$ cat config.mk
export PLATFORM = ihp-sg13g2
export DESIGN_NAME = flash_axil_master
export DESIGN_NICKNAME = d
export VERILOG_FILES = /design/src/rtl/flash_axil_pkg.sv /design/src/rtl/flash_timeout_ctr.sv /design/src/rtl/flash_axil_master.sv
export SDC_FILE = /design/constraint.sdc
export NUM_CORES = 1
export LEC_CHECK = 0
export BUFFER_PORTS_ARGS = -buffer_cell sg13g2_buf_2
export CORE_MARGIN = 20
export CORE_UTILIZATION = 25
export DETAILED_ROUTE_END_ITERATION = 7
export HOLD_SLACK_MARGIN = 0.06
export SYNTH_ARGS = -nofsm -noshare
export SYNTH_HDL_FRONTEND = slang
export SYNTH_SLANG_ARGS = --single-unit
$ cat constraint.sdc
create_clock -name ACLK -period 1.98 [get_ports ACLK]
set_clock_uncertainty 0.2 [all_clocks]
set_input_delay 0.297 -clock ACLK [delete_from_list [all_inputs] [get_ports ACLK]]
set_output_delay 0.297 -clock ACLK [all_outputs]
set_load 0.01 [all_outputs]
$ cat src/rtl/flash_axil_pkg.sv
// Shared definitions for the flash AXI4-Lite master: command op codes,
// flash address-encoding bit positions, FSM state encoding and AXI response codes.
package flash_axil_pkg;

  // Command op codes presented on req_op.
  typedef enum logic [1:0] {
    OP_READ    = 2'b00,
    OP_WRITE   = 2'b01,
    OP_ERASE_A = 2'b10,
    OP_ERASE_B = 2'b11
  } op_e;

  // The flash slave decodes the operation from these address bits.
  localparam int ADDR_DATA_BIT    = 24;
  localparam int ADDR_ERASE_A_BIT = 25;
  localparam int ADDR_ERASE_B_BIT = 26;

  localparam logic [1:0] RESP_OKAY = 2'b00;

  // Master FSM states.
  typedef enum logic [2:0] {
    S_IDLE,
    S_AR,
    S_RWAIT,
    S_AW,
    S_BWAIT,
    S_EBUSY,
    S_EDONE,
    S_RSP
  } state_e;

  // Build the 32-bit AXI address: {5'b0, b26, b25, b24, byte_addr}.
  function automatic logic [31:0] encode_addr(input op_e op, input logic [23:0] addr);
    logic [31:0] a;
    a = {8'h00, addr};
    case (op)
      OP_READ, OP_WRITE: a[ADDR_DATA_BIT]    = 1'b1;
      OP_ERASE_A:        a[ADDR_ERASE_A_BIT] = 1'b1;
      default:           a[ADDR_ERASE_B_BIT] = 1'b1;
    endcase
    return a;
  endfunction

endpackage

$ cat src/rtl/flash_timeout_ctr.sv
// Cycle counter shared by the erase busy-wait window and the response timeout.
// 'expired' is high during the limit-th consecutive enabled cycle after a clear,
// so the owner can leave its wait state on that same cycle.
module flash_timeout_ctr #(
  parameter int WIDTH = 20
) (
  input  logic             ACLK,
  input  logic             ARESET,
  input  logic             clear,
  input  logic             enable,
  input  logic [WIDTH-1:0] limit,
  output logic             expired
);

  logic [WIDTH-1:0] count;

  // Terminal-count compare: count starts at 0 on the first enabled cycle.
  assign expired = enable && (count == (limit - WIDTH'(1)));

  // Count enabled cycles; clear has priority so a new window always starts at 0.
  always_ff @(posedge ACLK) begin
    if (ARESET) begin
      count <= '0;
    end else if (clear) begin
      count <= '0;
    end else if (enable && !expired) begin
      count <= count + WIDTH'(1);
    end
  end

endmodule

$ cat src/rtl/flash_axil_master.sv
// AXI4-Lite master for the QSPI flash controller slave port.
// Converts a one-outstanding request/response command port into address-encoded
// AXI4-Lite reads, writes and erases. Erase completion is detected from the slave's
// AWREADY busy indication, since the slave never returns a write response for an erase.
module flash_axil_master
  import flash_axil_pkg::*;
#(
  parameter int BUSY_WAIT      = 16,
  parameter int TIMEOUT_CYCLES = 1000000
) (
  input  logic        ACLK,
  input  logic        ARESET,
  // command port
  input  logic        req_valid,
  output logic        req_ready,
  input  logic [1:0]  req_op,
  input  logic [23:0] req_addr,
  input  logic [31:0] req_wdata,
  // response port
  output logic        rsp_valid,
  input  logic        rsp_ready,
  output logic [31:0] rsp_rdata,
  output logic        rsp_err,
  // AXI4-Lite write address
  output logic [31:0] M_AWADDR,
  output logic        M_AWVALID,
  output logic [2:0]  M_AWPROT,
  input  logic        M_AWREADY,
  // AXI4-Lite write data
  output logic [31:0] M_WDATA,
  output logic [3:0]  M_WSTRB,
  output logic        M_WVALID,
  input  logic        M_WREADY,
  // AXI4-Lite write response
  input  logic        M_BVALID,
  input  logic [1:0]  M_BRESP,
  output logic        M_BREADY,
  // AXI4-Lite read address
  output logic [31:0] M_ARADDR,
  output logic        M_ARVALID,
  output logic [2:0]  M_ARPROT,
  input  logic        M_ARREADY,
  // AXI4-Lite read data
  input  logic        M_RVALID,
  input  logic [31:0] M_RDATA,
  input  logic [1:0]  M_RRESP,
  output logic        M_RREADY
);

  // One counter serves both windows, so size it for the larger limit.
  localparam int CTR_MAX = (TIMEOUT_CYCLES > BUSY_WAIT) ? TIMEOUT_CYCLES : BUSY_WAIT;
  localparam int CTR_W   = $clog2(CTR_MAX + 1);

  state_e           state;
  state_e           next_state;
  op_e              op_q;

  logic             req_fire;
  logic             rsp_fire;

  logic             tmo_clear;
  logic             tmo_enable;
  logic             tmo_expired;
  logic [CTR_W-1:0] tmo_limit;

  // Next values of the registered control outputs.
  logic             req_ready_d;
  logic             rsp_valid_d;
  logic             arvalid_d;
  logic             awvalid_d;
  logic             rready_d;
  logic             bready_d;

  assign req_fire = req_valid && req_ready;
  assign rsp_fire = rsp_valid && rsp_ready;

  // Protection is always unprivileged, secure, data.
  assign M_AWPROT = 3'b000;
  assign M_ARPROT = 3'b000;

  // Counter runs in every wait state; any state change starts a fresh window.
  assign tmo_enable = (state == S_RWAIT) || (state == S_BWAIT) ||
                      (state == S_EBUSY) || (state == S_EDONE);
  assign tmo_clear  = (next_state != state);
  assign tmo_limit  = (state == S_EBUSY) ? CTR_W'(BUSY_WAIT) : CTR_W'(TIMEOUT_CYCLES);

  flash_timeout_ctr #(
    .WIDTH (CTR_W)
  ) u_tmo (
    .ACLK    (ACLK),
    .ARESET  (ARESET),
    .clear   (tmo_clear),
    .enable  (tmo_enable),
    .limit   (tmo_limit),
    .expired (tmo_expired)
  );

  // State register.
  always_ff @(posedge ACLK) begin
    // NOTE: non-blocking assignments in clocked blocks so every register samples
    // pre-edge values regardless of block evaluation order.
    if (ARESET) begin
      state <= S_IDLE;
    end else begin
      state <= next_state;
    end
  end

  // Next-state logic; a real response beats an expiring timer in the same cycle.
  always_comb begin
    // NOTE: default assignment first so no path leaves next_state unassigned (no latch).
    next_state = state;
    unique case (state)
      S_IDLE: begin
        if (req_fire) begin
          next_state = (req_op == OP_READ) ? S_AR : S_AW;
        end
      end
      S_AR: begin
        if (M_ARREADY) begin
          next_state = S_RWAIT;
        end
      end
      S_RWAIT: begin
        if (M_RVALID || tmo_expired) begin
          next_state = S_RSP;
        end
      end
      S_AW: begin
        if (M_AWREADY && M_WREADY) begin
          next_state = (op_q == OP_WRITE) ? S_BWAIT : S_EBUSY;
        end
      end
      S_BWAIT: begin
        if (M_BVALID || tmo_expired) begin
          next_state = S_RSP;
        end
      end
      S_EBUSY: begin
        if (!M_AWREADY) begin
          next_state = S_EDONE;
        end else if (tmo_expired) begin
          next_state = S_RSP;
        end
      end
      S_EDONE: begin
        if (M_AWREADY || tmo_expired) begin
          next_state = S_RSP;
        end
      end
      S_RSP: begin
        if (rsp_fire) begin
          next_state = S_IDLE;
        end
      end
      default: next_state = S_IDLE;
    endcase
  end

  // Output decode from the upcoming state, so the registered outputs line up with it.
  always_comb begin
    req_ready_d = (next_state == S_IDLE);
    arvalid_d   = (next_state == S_AR);
    awvalid_d   = (next_state == S_AW);
    rready_d    = (next_state == S_RWAIT);
    bready_d    = (next_state == S_BWAIT);
    rsp_valid_d = (next_state == S_RSP);
  end

  // Control output registers; AWVALID and WVALID share one source so they never split.
  always_ff @(posedge ACLK) begin
    if (ARESET) begin
      req_ready <= 1'b0;
      rsp_valid <= 1'b0;
      M_ARVALID <= 1'b0;
      M_AWVALID <= 1'b0;
      M_WVALID  <= 1'b0;
      M_RREADY  <= 1'b0;
      M_BREADY  <= 1'b0;
    end else begin
      req_ready <= req_ready_d;
      rsp_valid <= rsp_valid_d;
      M_ARVALID <= arvalid_d;
      M_AWVALID <= awvalid_d;
      M_WVALID  <= awvalid_d;
      M_RREADY  <= rready_d;
      M_BREADY  <= bready_d;
    end
  end

  // Command capture and response accumulation; held stable while in AR/AW/RSP.
  always_ff @(posedge ACLK) begin
    if (ARESET) begin
      op_q      <= OP_READ;
      M_ARADDR  <= '0;
      M_AWADDR  <= '0;
      M_WDATA   <= '0;
      M_WSTRB   <= '0;
      rsp_rdata <= '0;
      rsp_err   <= 1'b0;
    end else begin
      if (req_fire) begin
        op_q      <= op_e'(req_op);
        rsp_rdata <= '0;
        rsp_err   <= 1'b0;
        if (req_op == OP_READ) begin
          M_ARADDR <= encode_addr(op_e'(req_op), req_addr);
        end else begin
          M_AWADDR <= encode_addr(op_e'(req_op), req_addr);
          M_WDATA  <= (req_op == OP_WRITE) ? req_wdata : 32'h0;
          M_WSTRB  <= (req_op == OP_WRITE) ? 4'hF : 4'h0;
        end
      end
      case (state)
        S_RWAIT: begin
          if (M_RVALID) begin
            rsp_rdata <= M_RDATA;
            rsp_err   <= (M_RRESP != RESP_OKAY);
          end else if (tmo_expired) begin
            rsp_err <= 1'b1;
          end
        end
        S_BWAIT: begin
          if (M_BVALID) begin
            rsp_err <= (M_BRESP != RESP_OKAY);
          end else if (tmo_expired) begin
            rsp_err <= 1'b1;
          end
        end
        S_EBUSY: begin
          if (M_AWREADY && tmo_expired) begin
            rsp_err <= 1'b1;
          end
        end
        S_EDONE: begin
          if (!M_AWREADY && tmo_expired) begin
            rsp_err <= 1'b1;
          end
        end
        default: ;
      endcase
    end
  end

endmodule

==> flow_metrics.py, run 1 <==
metrics = {
    "run_status": {
        "status": "finished with violations",
        "violations": "fanout limit",
    },
    "final_layout": {
        "fill_cells": 3233,
        "drive_above_1_share_pct": 24.5,
        "antennaDiodeCount": 0,
        "nNetsFinal": 1410,
        "fin_area_sq_um": 19400,
        "area_delta_synth_final_pct": 49.5,
        "fin_cells": 1314,
    },
    "setup_path": {
        "critPathArrivalTime_ps": 1860,
        "end_kind": "register",
        "cp_data_required_time_ps": 2000,
        "cp_max_fo": 8,
        "crit_path_start_kind": "input port",
        "r2r_setup_slack_ps": 170,
        "worstSetupPathType": "input port to register",
        "crit_start": "req_op[0]",
        "timing.rr.start": "state[2]",
    },
    "hold_path": {
        "hold_path.class": "register to register",
        "hp-start": "M_ARADDR[26]",
    },
    "floorplanning": {
        "die_w_um": 268,
        "num_rows": 59,
        "boundaryPins": 249,
        "nWellTaps": 0,
        "initial_core_util_pct": 25.6,
        "chipHeight_um": 268,
        "core_sq_um": 50700,
        "die_area_sq_um": 71900,
    },
    "timing": {
        "hold_viol_final": 0,
        "slew_headroom_pct": 81.3,
        "setup_tns_ps": 0,
        "holdWs_ps": 69.3,
        "tightest_slew_ps": 468,
        "clock.fmax_mhz": 545,
        "setup_ws_ps": 143,
        "period_share_pct": 92.8,
        "setup-violations-final": 0,
        "rsz0062_at_grt": "no",
        "drv_slew": 0,
        "period_needed_ps": 1840,
        "drv_fanout": 1,
    },
    "clocking": {
        "cts-root-buf": "buf_8",
        "cts_tree": "built",
        "h-tree-depth": 5,
        "numCtsBuffers": 49,
        "insertion_delay_ps": 370,
        "path_clk_slew_ps": 30,
        "clock_sinks": 151,
        "cts_resized": 0,
        "cts_setup_buffers": 0,
        "cts_buffer_depth": 3,
    },
    "power": {
        "p_per_area_nw_per_um2": 496,
        "p_sw_w": 0.00212,
        "leakagePower_nw": 2070,
        "pwr-share-seq_pct": 47.2,
        "combPwrFrac_pct": 16.4,
        "swShare_pct": 22.0,
        "intPower_w": 0.00751,
        "ir_drop_uv": 10800,
        "pwr-share-clk_pct": 36.4,
    },
    "drt": {
        "wl_per_cell_um": 27.9,
        "drc": 0,
        "postRouteWirelength_um": 36700,
        "vias_per_cell": 5.28,
        "drt_iter0_markers": 474,
        "dr.pass1.iters": 4,
        "postRouteAntennaNets": 0,
        "vias": 6935,
    },
    "job": {
        "cap_violations": 0,
    },
    "placement": {
        "routabilityCongestion": 0.565,
        "place_ws_ps": 148,
        "place_area_sq_um": 16400,
        "dpl.cell_count": 1162,
        "io_buffers": 232,
        "dp_hpwl_um": 28300,
    },
    "global_route": {
        "grt_max_degree": 17,
        "grt_pass1_vias": 7167,
        "grt_pass1_wl_um": 54300,
        "track_usage_pct": 6.64,
        "grt_overflow": 0,
        "antenna_found_initial": 0,
    },
    "synth": {
        "ys_seq_area_share_pct": 56.9,
        "synth_seq_cells": 151,
        "syn_area_sq_um": 13000,
        "postSynthAreaPerCell_sq_um": 17.2,
        "netlist.top_cell.by_area": "dfrbpq_1",
        "synth_warnings": 1,
        "synthCells": 757,
        "synth_top_area_share_pct": 56.9,
        "yosysUniqueCellTypes": 33,
        "synth_top_cells_by_area": "dfrbpq_1 57%, nand2_1 8.1%, a21oi_1 6.8%, buf_1 3.8%, nor4_2 3.5%",
        "synth_flop_cell": "dfrbpq_1",
    },
}
[layout make-up]
type	count	area, sq um	area share [%]
Multi-Input combinational cell	505	4810	24.7
Inverter	13	70.8	0.364
Clock inverter	9	49.0	0.252
Clock buffer	49	1500	7.74
Timing Repair Buffer	420	4400	22.6
Sequential cell	151	7400	38.0
Tie cell	167	1210	6.23
[through the flow]
stage	power (W)	utilization, %
after detailed placement	0.00603	32.2
final	0.00964	38.3
after CTS	0.00971	38.3
after global routing	0.0100	38.3
after floorplan	0.00541	-
after global placement	0.00601	32.2
[layout by cell type (no fill, tap or decap), drive strengths merged, types with 27 or more instances in the layout]
cell and instances:
buf 375, dfrbpq 151, tiehi 151, nand2 147
a21oi 97, dlygate4sd3 94, nor2 51, nand3 43
a22oi 37, nor4 27
[final timing paths]
kind,end,cells after the start
max reg2reg,rsp_err,6
min reg2reg,M_ARADDR[26],1
max,u_tmo.count[4],10
min,M_ARADDR[26],1
[power groups by stage]
stage	registers, W	logic (W)	clock network (W)
2_1_floorplan	0.00458	0.000827	0
3_3_place_gp	0.00458	0.00144	0
3_5_place_dp	0.00458	0.00145	0
4_1_cts	0.00455	0.00158	0.00358
5_1_grt	0.00456	0.00175	0.00372
6_report	0.00455	0.00158	0.00351
[Yosys cell counts (all sizes together) (11+ instances only)]
cell type and count:
dfrbpq 151, nand2 147, a21oi 97, buf 86, nor2 51, nand3 43
a22oi 37, nor4 27, o21ai 16, inv 13, nand4 11, nor3 11
xor2 11
[timing repair]
action / 4_1_cts / 5_1_grt
endpoints found under the hold margin: 119 / 0
hold buffers: 94 / 0
setup endpoints to repair: 0 / 0
[sequential cells by signal, indices dropped and copies added, names as in the netlist]
register     count
M_BREADY         1
M_AWADDR        27
rsp_err          1
u_tmo.count     20
M_RREADY         1
state            3
rsp_rdata       32
rsp_valid        1
M_ARADDR        27
M_WVALID         1
op_q             2
req_ready        1
M_ARVALID        1
M_WDATA         32
M_WSTRB          1
[cells by family (layout without fill, tap and decap cells)]
logic type | after synthesis | count (layout) | share of synthesized area (%)
AND/OR/NAND/NOR | 328 | 328 | 23.0
flip-flops | 151 | 151 | 56.9
other | 2 | 167 | 0.112
XOR/XNOR | 18 | 18 | 2.01
AO/OA/AOI/OAI | 159 | 159 | 11.9
buffers and inverters | 99 | 491 | 6.04
[routing by layer]
layer   track usage, %  wire (um)  vias to the layer above
Metal1               -          -                     3650
Metal2            17.3      20400                     3134
Metal3            10.0      15300                      151
Metal4               0       1050                        0
Metal5               0          0                        -
[worst max-delay path, cell delays in order]
cell and delay, ps:
dlygate4sd3_1 390, buf_2 110, nor2_2 100, nor2_1 80, a221oi_1 220, or2_1 120, nand4_1 120, buf_4 140
buf_2 150, nor4_2 140
Note: power is estimated with default switching activity, not from simulation.
==> run 2, diff against run 1 <==
--- a/config.mk
+++ b/config.mk
@@ -10,6 +10,7 @@
 export CORE_UTILIZATION = 25
 export DETAILED_ROUTE_END_ITERATION = 7
 export HOLD_SLACK_MARGIN = 0.06
+export PLACE_DENSITY = 0.49
 export SYNTH_ARGS = -nofsm -noshare
 export SYNTH_HDL_FRONTEND = slang
 export SYNTH_SLANG_ARGS = --single-unit
==> constraint.sdc (replaced) <==
create_clock -name ACLK -period 2.3 [get_ports ACLK]
set_clock_uncertainty 0.2 [all_clocks]
set_input_delay 0.345 -clock ACLK [delete_from_list [all_inputs] [get_ports ACLK]]
set_output_delay 0.345 -clock ACLK [all_outputs]
set_load 0.01 [all_outputs]
==> flow_metrics.py, run 2 (synthesis gave the netlist of run 1 again) <==
metrics = {
    "global_route": {
        "track_usage_pct": 6.45,
        "grt_pass1_vias": 7103,
        "antenna_found_initial": 0,
        "grt_pass1_wl_um": 53200,
        "grt_max_degree": 17,
        "grt_overflow": 0,
    },
    "clocking": {
        "h-tree-depth": 5,
        "cts-root-buf": "buf_8",
        "cts_buffer_depth": 3,
        "path_clk_slew_ps": 30,
        "cts_setup_buffers": 0,
        "insertion_delay_ps": 370,
        "clock_sinks": 151,
        "cts_resized": 0,
        "numCtsBuffers": 49,
        "cts_tree": "built",
    },
    "drt": {
        "vias_per_cell": 5.10,
        "drt-metal2-wl_um": 20100,
        "drc": 0,
        "top_layer": "Metal4",
        "dr.pass1.iters": 4,
        "postRouteAntennaNets": 0,
        "postRouteWirelength_um": 35600,
        "drt_iter0_markers": 293,
        "dr_wl_metal4_um": 280,
        "vias": 6665,
        "wl_per_cell_um": 27.2,
        "wl_metal3_um": 15200,
    },
    "final_layout": {
        "antennaDiodeCount": 0,
        "nNetsFinal": 1404,
        "fin_util_pct": 38.2,
        "final_common_cell": "buf_2",
        "fin_area_sq_um": 19400,
        "drive_above_1_share_pct": 23.9,
        "top_regs": "M_WDATA: 32 flops, rsp_rdata: 32 flops",
        "final_cell_mix": "236 x buf_2, 151 x dfrbpq_1, 151 x tiehi",
        "area_delta_synth_final_pct": 48.9,
    },
    "run_status": {
        "status": "finished with violations",
        "violations": "fanout limit",
    },
    "timing": {
        "clock.fmax_mhz": 503,
        "setup-violations-final": 0,
        "period_share_pct": 86.5,
        "tightest_slew_ps": 391,
        "period_needed_ps": 1990,
        "rsz0062_at_grt": "no",
        "setup_ws_ps": 310,
        "setup_tns_ps": 0,
        "hold_viol_final": 0,
        "drv_slew": 0,
        "drv_fanout": 1,
        "slew_headroom_pct": 84.4,
    },
    "power": {
        "leakagePower_nw": 2070,
        "p_sw_w": 0.00182,
        "p_total_w": 0.00821,
        "pwr-share-seq_pct": 47.7,
        "pwr-share-clk_pct": 37.0,
        "combPwrFrac_pct": 15.4,
        "swShare_pct": 22.1,
        "p_per_area_nw_per_um2": 424,
        "ir_drop_uv": 6020,
        "intPower_w": 0.00639,
    },
    "setup_path": {
        "worst_path_max_delay_cell": "dlygate4sd3_1",
        "critPathArrivalTime_ps": 2030,
        "crit_end": "M_WDATA[31]",
        "crit_path_start_kind": "input port",
        "r2r_setup_slack_ps": 390,
        "cp_max_fo": 7,
        "worstSetupPathType": "input port to register",
        "max_stage_delay_ps": 380,
        "rr_worst_depth": 8,
        "crit_start": "req_op[0]",
        "timing.rr.start": "state[1]",
        "crit_chain": "dlygate4sd3_1 > buf_2 > nor2_2 > nand2b_1 > buf_1 > buf_1 > a22oi_1 > nor2_1 > dlygate4sd3_1",
        "path_buf_inv": 5,
        "cp_num_cells": 9,
        "cp_data_required_time_ps": 2340,
        "cp_top_family": "buffers and inverters",
        "end_kind": "register",
        "r2r_end": "u_tmo.count[10]",
    },
    "hold_path": {
        "hp-start": "M_ARADDR[26]",
        "hold_path.class": "register to register",
    },
    "floorplanning": {
        "die_w_um": 268,
        "chipHeight_um": 268,
        "core_sq_um": 50700,
        "initial_core_util_pct": 25.6,
        "boundaryPins": 249,
        "num_rows": 59,
        "nWellTaps": 0,
        "die_area_sq_um": 71900,
    },
    "placement": {
        "place_area_sq_um": 16300,
        "io_buffers": 232,
        "dp_hpwl_um": 28000,
        "routabilityCongestion": 0.549,
        "place_ws_ps": 369,
    },
    "job": {
        "cap_violations": 0,
    },
}
run 2: final cells by class:
| cell class | count | area, sq um |
|---|---|---|
| Fill cell | 3267 | 31400 |
| Sequential cell | 151 | 7400 |
| Multi-Input combinational cell | 505 | 4810 |
| Timing Repair Buffer | 414 | 4320 |
| Clock buffer | 49 | 1500 |
| Tie cell | 167 | 1210 |
| Inverter | 13 | 70.8 |
| Clock inverter | 9 | 49.0 |
run 2: power by group through the flow:
stage	registers (W)	logic [W]	clock network, W
after global placement	0.00395	0.00118	0
after floorplan	0.00394	0.000712	0
final	0.00391	0.00126	0.00304
after CTS	0.00392	0.00128	0.00310
after detailed placement	0.00395	0.00117	0
after global routing	0.00393	0.00140	0.00323
run 2: through the flow:
stage / instances / hold WS (ps)
6_report: 1308 / 67.5
3_3_place_gp: 1156 / 64.6
2_1_floorplan: 922 / 75.6
5_1_grt: 1308 / 91.0
3_5_place_dp: 1156 / 64.6
4_1_cts: 1308 / 71.8
run 2: worst min-delay path by stage:
stage | to | slack (ps) | cells past startpoint
2_1_floorplan | op_q[1] | 80 | 2
3_3_place_gp | M_ARADDR[26] | 60 | 1
3_5_place_dp | M_ARADDR[26] | 60 | 1
4_1_cts | M_ARADDR[26] | 70 | 1
5_1_grt | M_ARADDR[26] | 90 | 1
6_report | M_ARADDR[26] | 70 | 1
run 2: worst reg2reg max path, stage by stage (launching register included):
cell and delay (ps):
dfrbpq_1 230, buf_1 150, buf_1 150, a21oi_1 110, a221oi_1 210, or2_1 130
nand4_1 200, buf_1 230, nor4_2 150
run 2: metal layers:
layer,up-vias,GRT usage [%]
Metal5,-,0
Metal4,0,0.0775
Metal3,43,10.0
Metal2,2981,16.4
Metal1,3641,-
run 2: what timing repair did:
| item | CTS | global route |
|---|---|---|
| endpoints found under the hold margin | 120 | 0 |
| hold buffers | 94 | 0 |
| setup endpoints to repair | 0 | 0 |
==> run 3, diff against run 2 <==
--- a/config.mk
+++ b/config.mk
@@ -5,6 +5,7 @@
 export SDC_FILE = /design/constraint.sdc
 export NUM_CORES = 1
 export LEC_CHECK = 0
+export ABC_AREA = 1
 export BUFFER_PORTS_ARGS = -buffer_cell sg13g2_buf_2
 export CORE_MARGIN = 20
 export CORE_UTILIZATION = 25
==> constraint.sdc (replaced) <==
create_clock -name ACLK -period 2.35 [get_ports ACLK]
set_clock_uncertainty 0.2 [all_clocks]
set_input_delay 0.3525 -clock ACLK [delete_from_list [all_inputs] [get_ports ACLK]]
set_output_delay 0.3525 -clock ACLK [all_outputs]
set_load 0.01 [all_outputs]
==> flow_metrics.py, run 3 <==
metrics = {
    "run_status": {
        "status": "finished with violations",
        "violations": "fanout limit",
    },
    "job": {
        "cap_violations": 0,
    },
    "drt": {
        "drc": 0,
        "postRouteAntennaNets": 0,
        "vias": 6311,
        "wl_per_cell_um": 25.4,
        "postRouteWirelength_um": 32800,
        "drt_iter0_markers": 228,
        "dr.pass1.iters": 4,
        "vias_per_cell": 4.90,
    },
    "global_route": {
        "grt_max_degree": 17,
        "antenna_found_initial": 0,
        "track_usage_pct": 6.21,
        "grt_overflow": 0,
        "grt_pass1_wl_um": 49100,
        "grt_pass1_vias": 6969,
    },
    "hold_path": {
        "hold_path.class": "register to register",
        "hp-start": "M_ARADDR[25]",
        "whs_endpoint": "M_ARADDR[25]",
        "hold_depth": 1,
    },
    "timing": {
        "slew_headroom_pct": 89.0,
        "clock.fmax_mhz": 496,
        "drv_fanout": 1,
        "period_needed_ps": 2010,
        "hold_viol_final": 0,
        "setup_tns_ps": 0,
        "tightest_slew_ps": 275,
        "setup-violations-final": 0,
        "drv_slew": 0,
        "rsz0062_at_grt": "no",
        "period_share_pct": 85.7,
    },
    "power": {
        "ir_drop_uv": 7760,
        "leakagePower_nw": 1990,
        "p_per_area_nw_per_um2": 433,
    },
    "floorplanning": {
        "die_area_sq_um": 68800,
        "initial_core_util_pct": 25.4,
        "die_w_um": 262,
        "nWellTaps": 0,
        "num_rows": 58,
        "core_sq_um": 48600,
        "chipHeight_um": 262,
        "boundaryPins": 249,
    },
    "final_layout": {
        "final_cell_mix": "236 x buf_2, 151 x dfrbpq_1, 151 x tiehi",
        "antennaDiodeCount": 0,
        "nNetsFinal": 1384,
        "drive_above_1_share_pct": 23.4,
        "fin_util_pct": 38.5,
        "top_regs": "M_WDATA: 32 flops, rsp_rdata: 32 flops",
        "fin_area_sq_um": 18700,
        "fill_cells": 3109,
        "final_common_cell": "buf_2",
        "area_delta_synth_final_pct": 51.4,
    },
    "synth": {
        "synth_top_area_share_pct": 59.9,
        "netlist.top_cell.by_area": "dfrbpq_1",
        "postSynthAreaPerCell_sq_um": 16.7,
        "synth_seq_cells": 151,
        "yosysMostFrequentCell": "dfrbpq_1",
        "yosysUniqueCellTypes": 31,
        "synth_flop_cell": "dfrbpq_1",
        "synthCells": 738,
        "syn_area_sq_um": 12300,
        "synth_commonest_cells": "151 x dfrbpq_1, 115 x nor2_1, 96 x a21oi_1, 62 x inv_1, 59 x buf_1",
        "synth_warnings": 1,
        "ys_seq_area_share_pct": 59.9,
        "synth_top_cells_by_area": "dfrbpq_1 60%, a21oi_1 7.1%, nor2_1 6.8%, o21ai_1 4.1%, buf_1 3.5%",
    },
    "clocking": {
        "cts_buffer_depth": 3,
        "numCtsBuffers": 49,
        "cts-root-buf": "buf_8",
        "path_clk_slew_ps": 30,
        "h-tree-depth": 5,
        "cts_tree": "built",
        "insertion_delay_ps": 380,
        "clock_sinks": 151,
    },
    "placement": {
        "routabilityCongestion": 0.582,
        "place_area_sq_um": 15600,
        "dp_hpwl_um": 25200,
        "io_buffers": 232,
    },
    "setup_path": {
        "rr_worst_depth": 9,
        "r2r_setup_slack_ps": 340,
        "end_kind": "register",
        "worstSetupPathType": "register to register",
        "cp_data_required_time_ps": 2400,
        "crit_path_start_kind": "register",
        "critPathArrivalTime_ps": 2060,
        "r2r_end": "M_WDATA[30]",
        "cp_max_fo": 7,
        "timing.rr.start": "req_ready",
    },
}
## run 3: cell types whose count changed in the layout (fill, tap and decap cells not counted), sizes merged, moves of 10 or more
cell and change:
inv +54, nor2 +68, and2 -10, nand3 -26, o21ai +40, nand2 -92, nor4 -27, nor3 +36
buf -23
## run 3: critical path, cell delays in order (launching register included)
cell           delay [ps]
dfrbpq_1              200
nand2_1               130
buf_1                 160
nor2_1                120
inv_1                 160
nor2_2                190
buf_2                 170
a22oi_1                70
nor2_1                 80
dlygate4sd3_1         390
## run 3: worst max-delay path by stage
| stage | cells after the start | start | endpoint | slack (ps) |
|---|---|---|---|---|
| 6_report | 9 | req_ready | M_WDATA[30] | 340 |
| 3_5_place_dp | 16 | req_valid | u_tmo.count[3] | 310 |
| 5_1_grt | 16 | state[1] | u_tmo.count[14] | 80 |
| 2_1_floorplan | 16 | req_valid | u_tmo.count[0] | 730 |
| 3_3_place_gp | 16 | state[1] | u_tmo.count[3] | 320 |
| 4_1_cts | 9 | req_ready | M_WDATA[30] | 240 |
## run 3: final cells by class
cell class,instances,area [sq um],area share [%]
clock buffers,49,1500,8.04
clock inverters,9,49.0,0.262
inverters,67,412,2.20
multi-input cells,452,3970,21.2
flip-flops and latches,151,7400,39.6
tie cells,167,1210,6.48
repair buffers,393,4150,22.2
## run 3: report_power, final
| group | switching, W | internal (W) |
|---|---|---|
| registers | 0.000125 | 0.00389 |
| clock network | 0.000932 | 0.00203 |
| logic | 0.000641 | 0.000472 |
| total | 0.00170 | 0.00639 |
## run 3: through the flow
step,setup slack (ps),total power (W),hold slack (ps),instances
final,335,0.00809,79.1,1288
after global routing,84.8,0.00842,82.0,1288
after CTS,244,0.00816,85.3,1288
after detailed placement,307,0.00506,78.4,1134
after global placement,319,0.00506,87.0,1134
after floorplan,726,0.00461,83.4,903
## run 3: timing repair
item                                    4_1_cts  5_1_grt
gates resized for setup                       0        1
endpoints found under the hold margin       120        0
endpoints found under the setup margin        0        1
setup buffers                                 0        0
hold buffers                                 96        0
## run 3: cells by family (layout without fill, tap and decap cells)
family,count (synthesis),after routing,synth area share (%)
AOI/OAI and AO/OA,188,188,14.4
other,2,167,0.118
and+or+nand+nor,254,254,16.5
buffers and inverters,133,518,7.83
DFF,151,151,59.9
xor gates and xnor gates,10,10,1.18
## run 3: routing by layer
metal | routed length, um | track usage, % | share of wire [%]
Metal5 | 0 | 0 | 0
Metal3 | 16000 | 10.8 | 49
Metal4 | 164 | 0 | 0.50
Metal2 | 16600 | 14.4 | 51
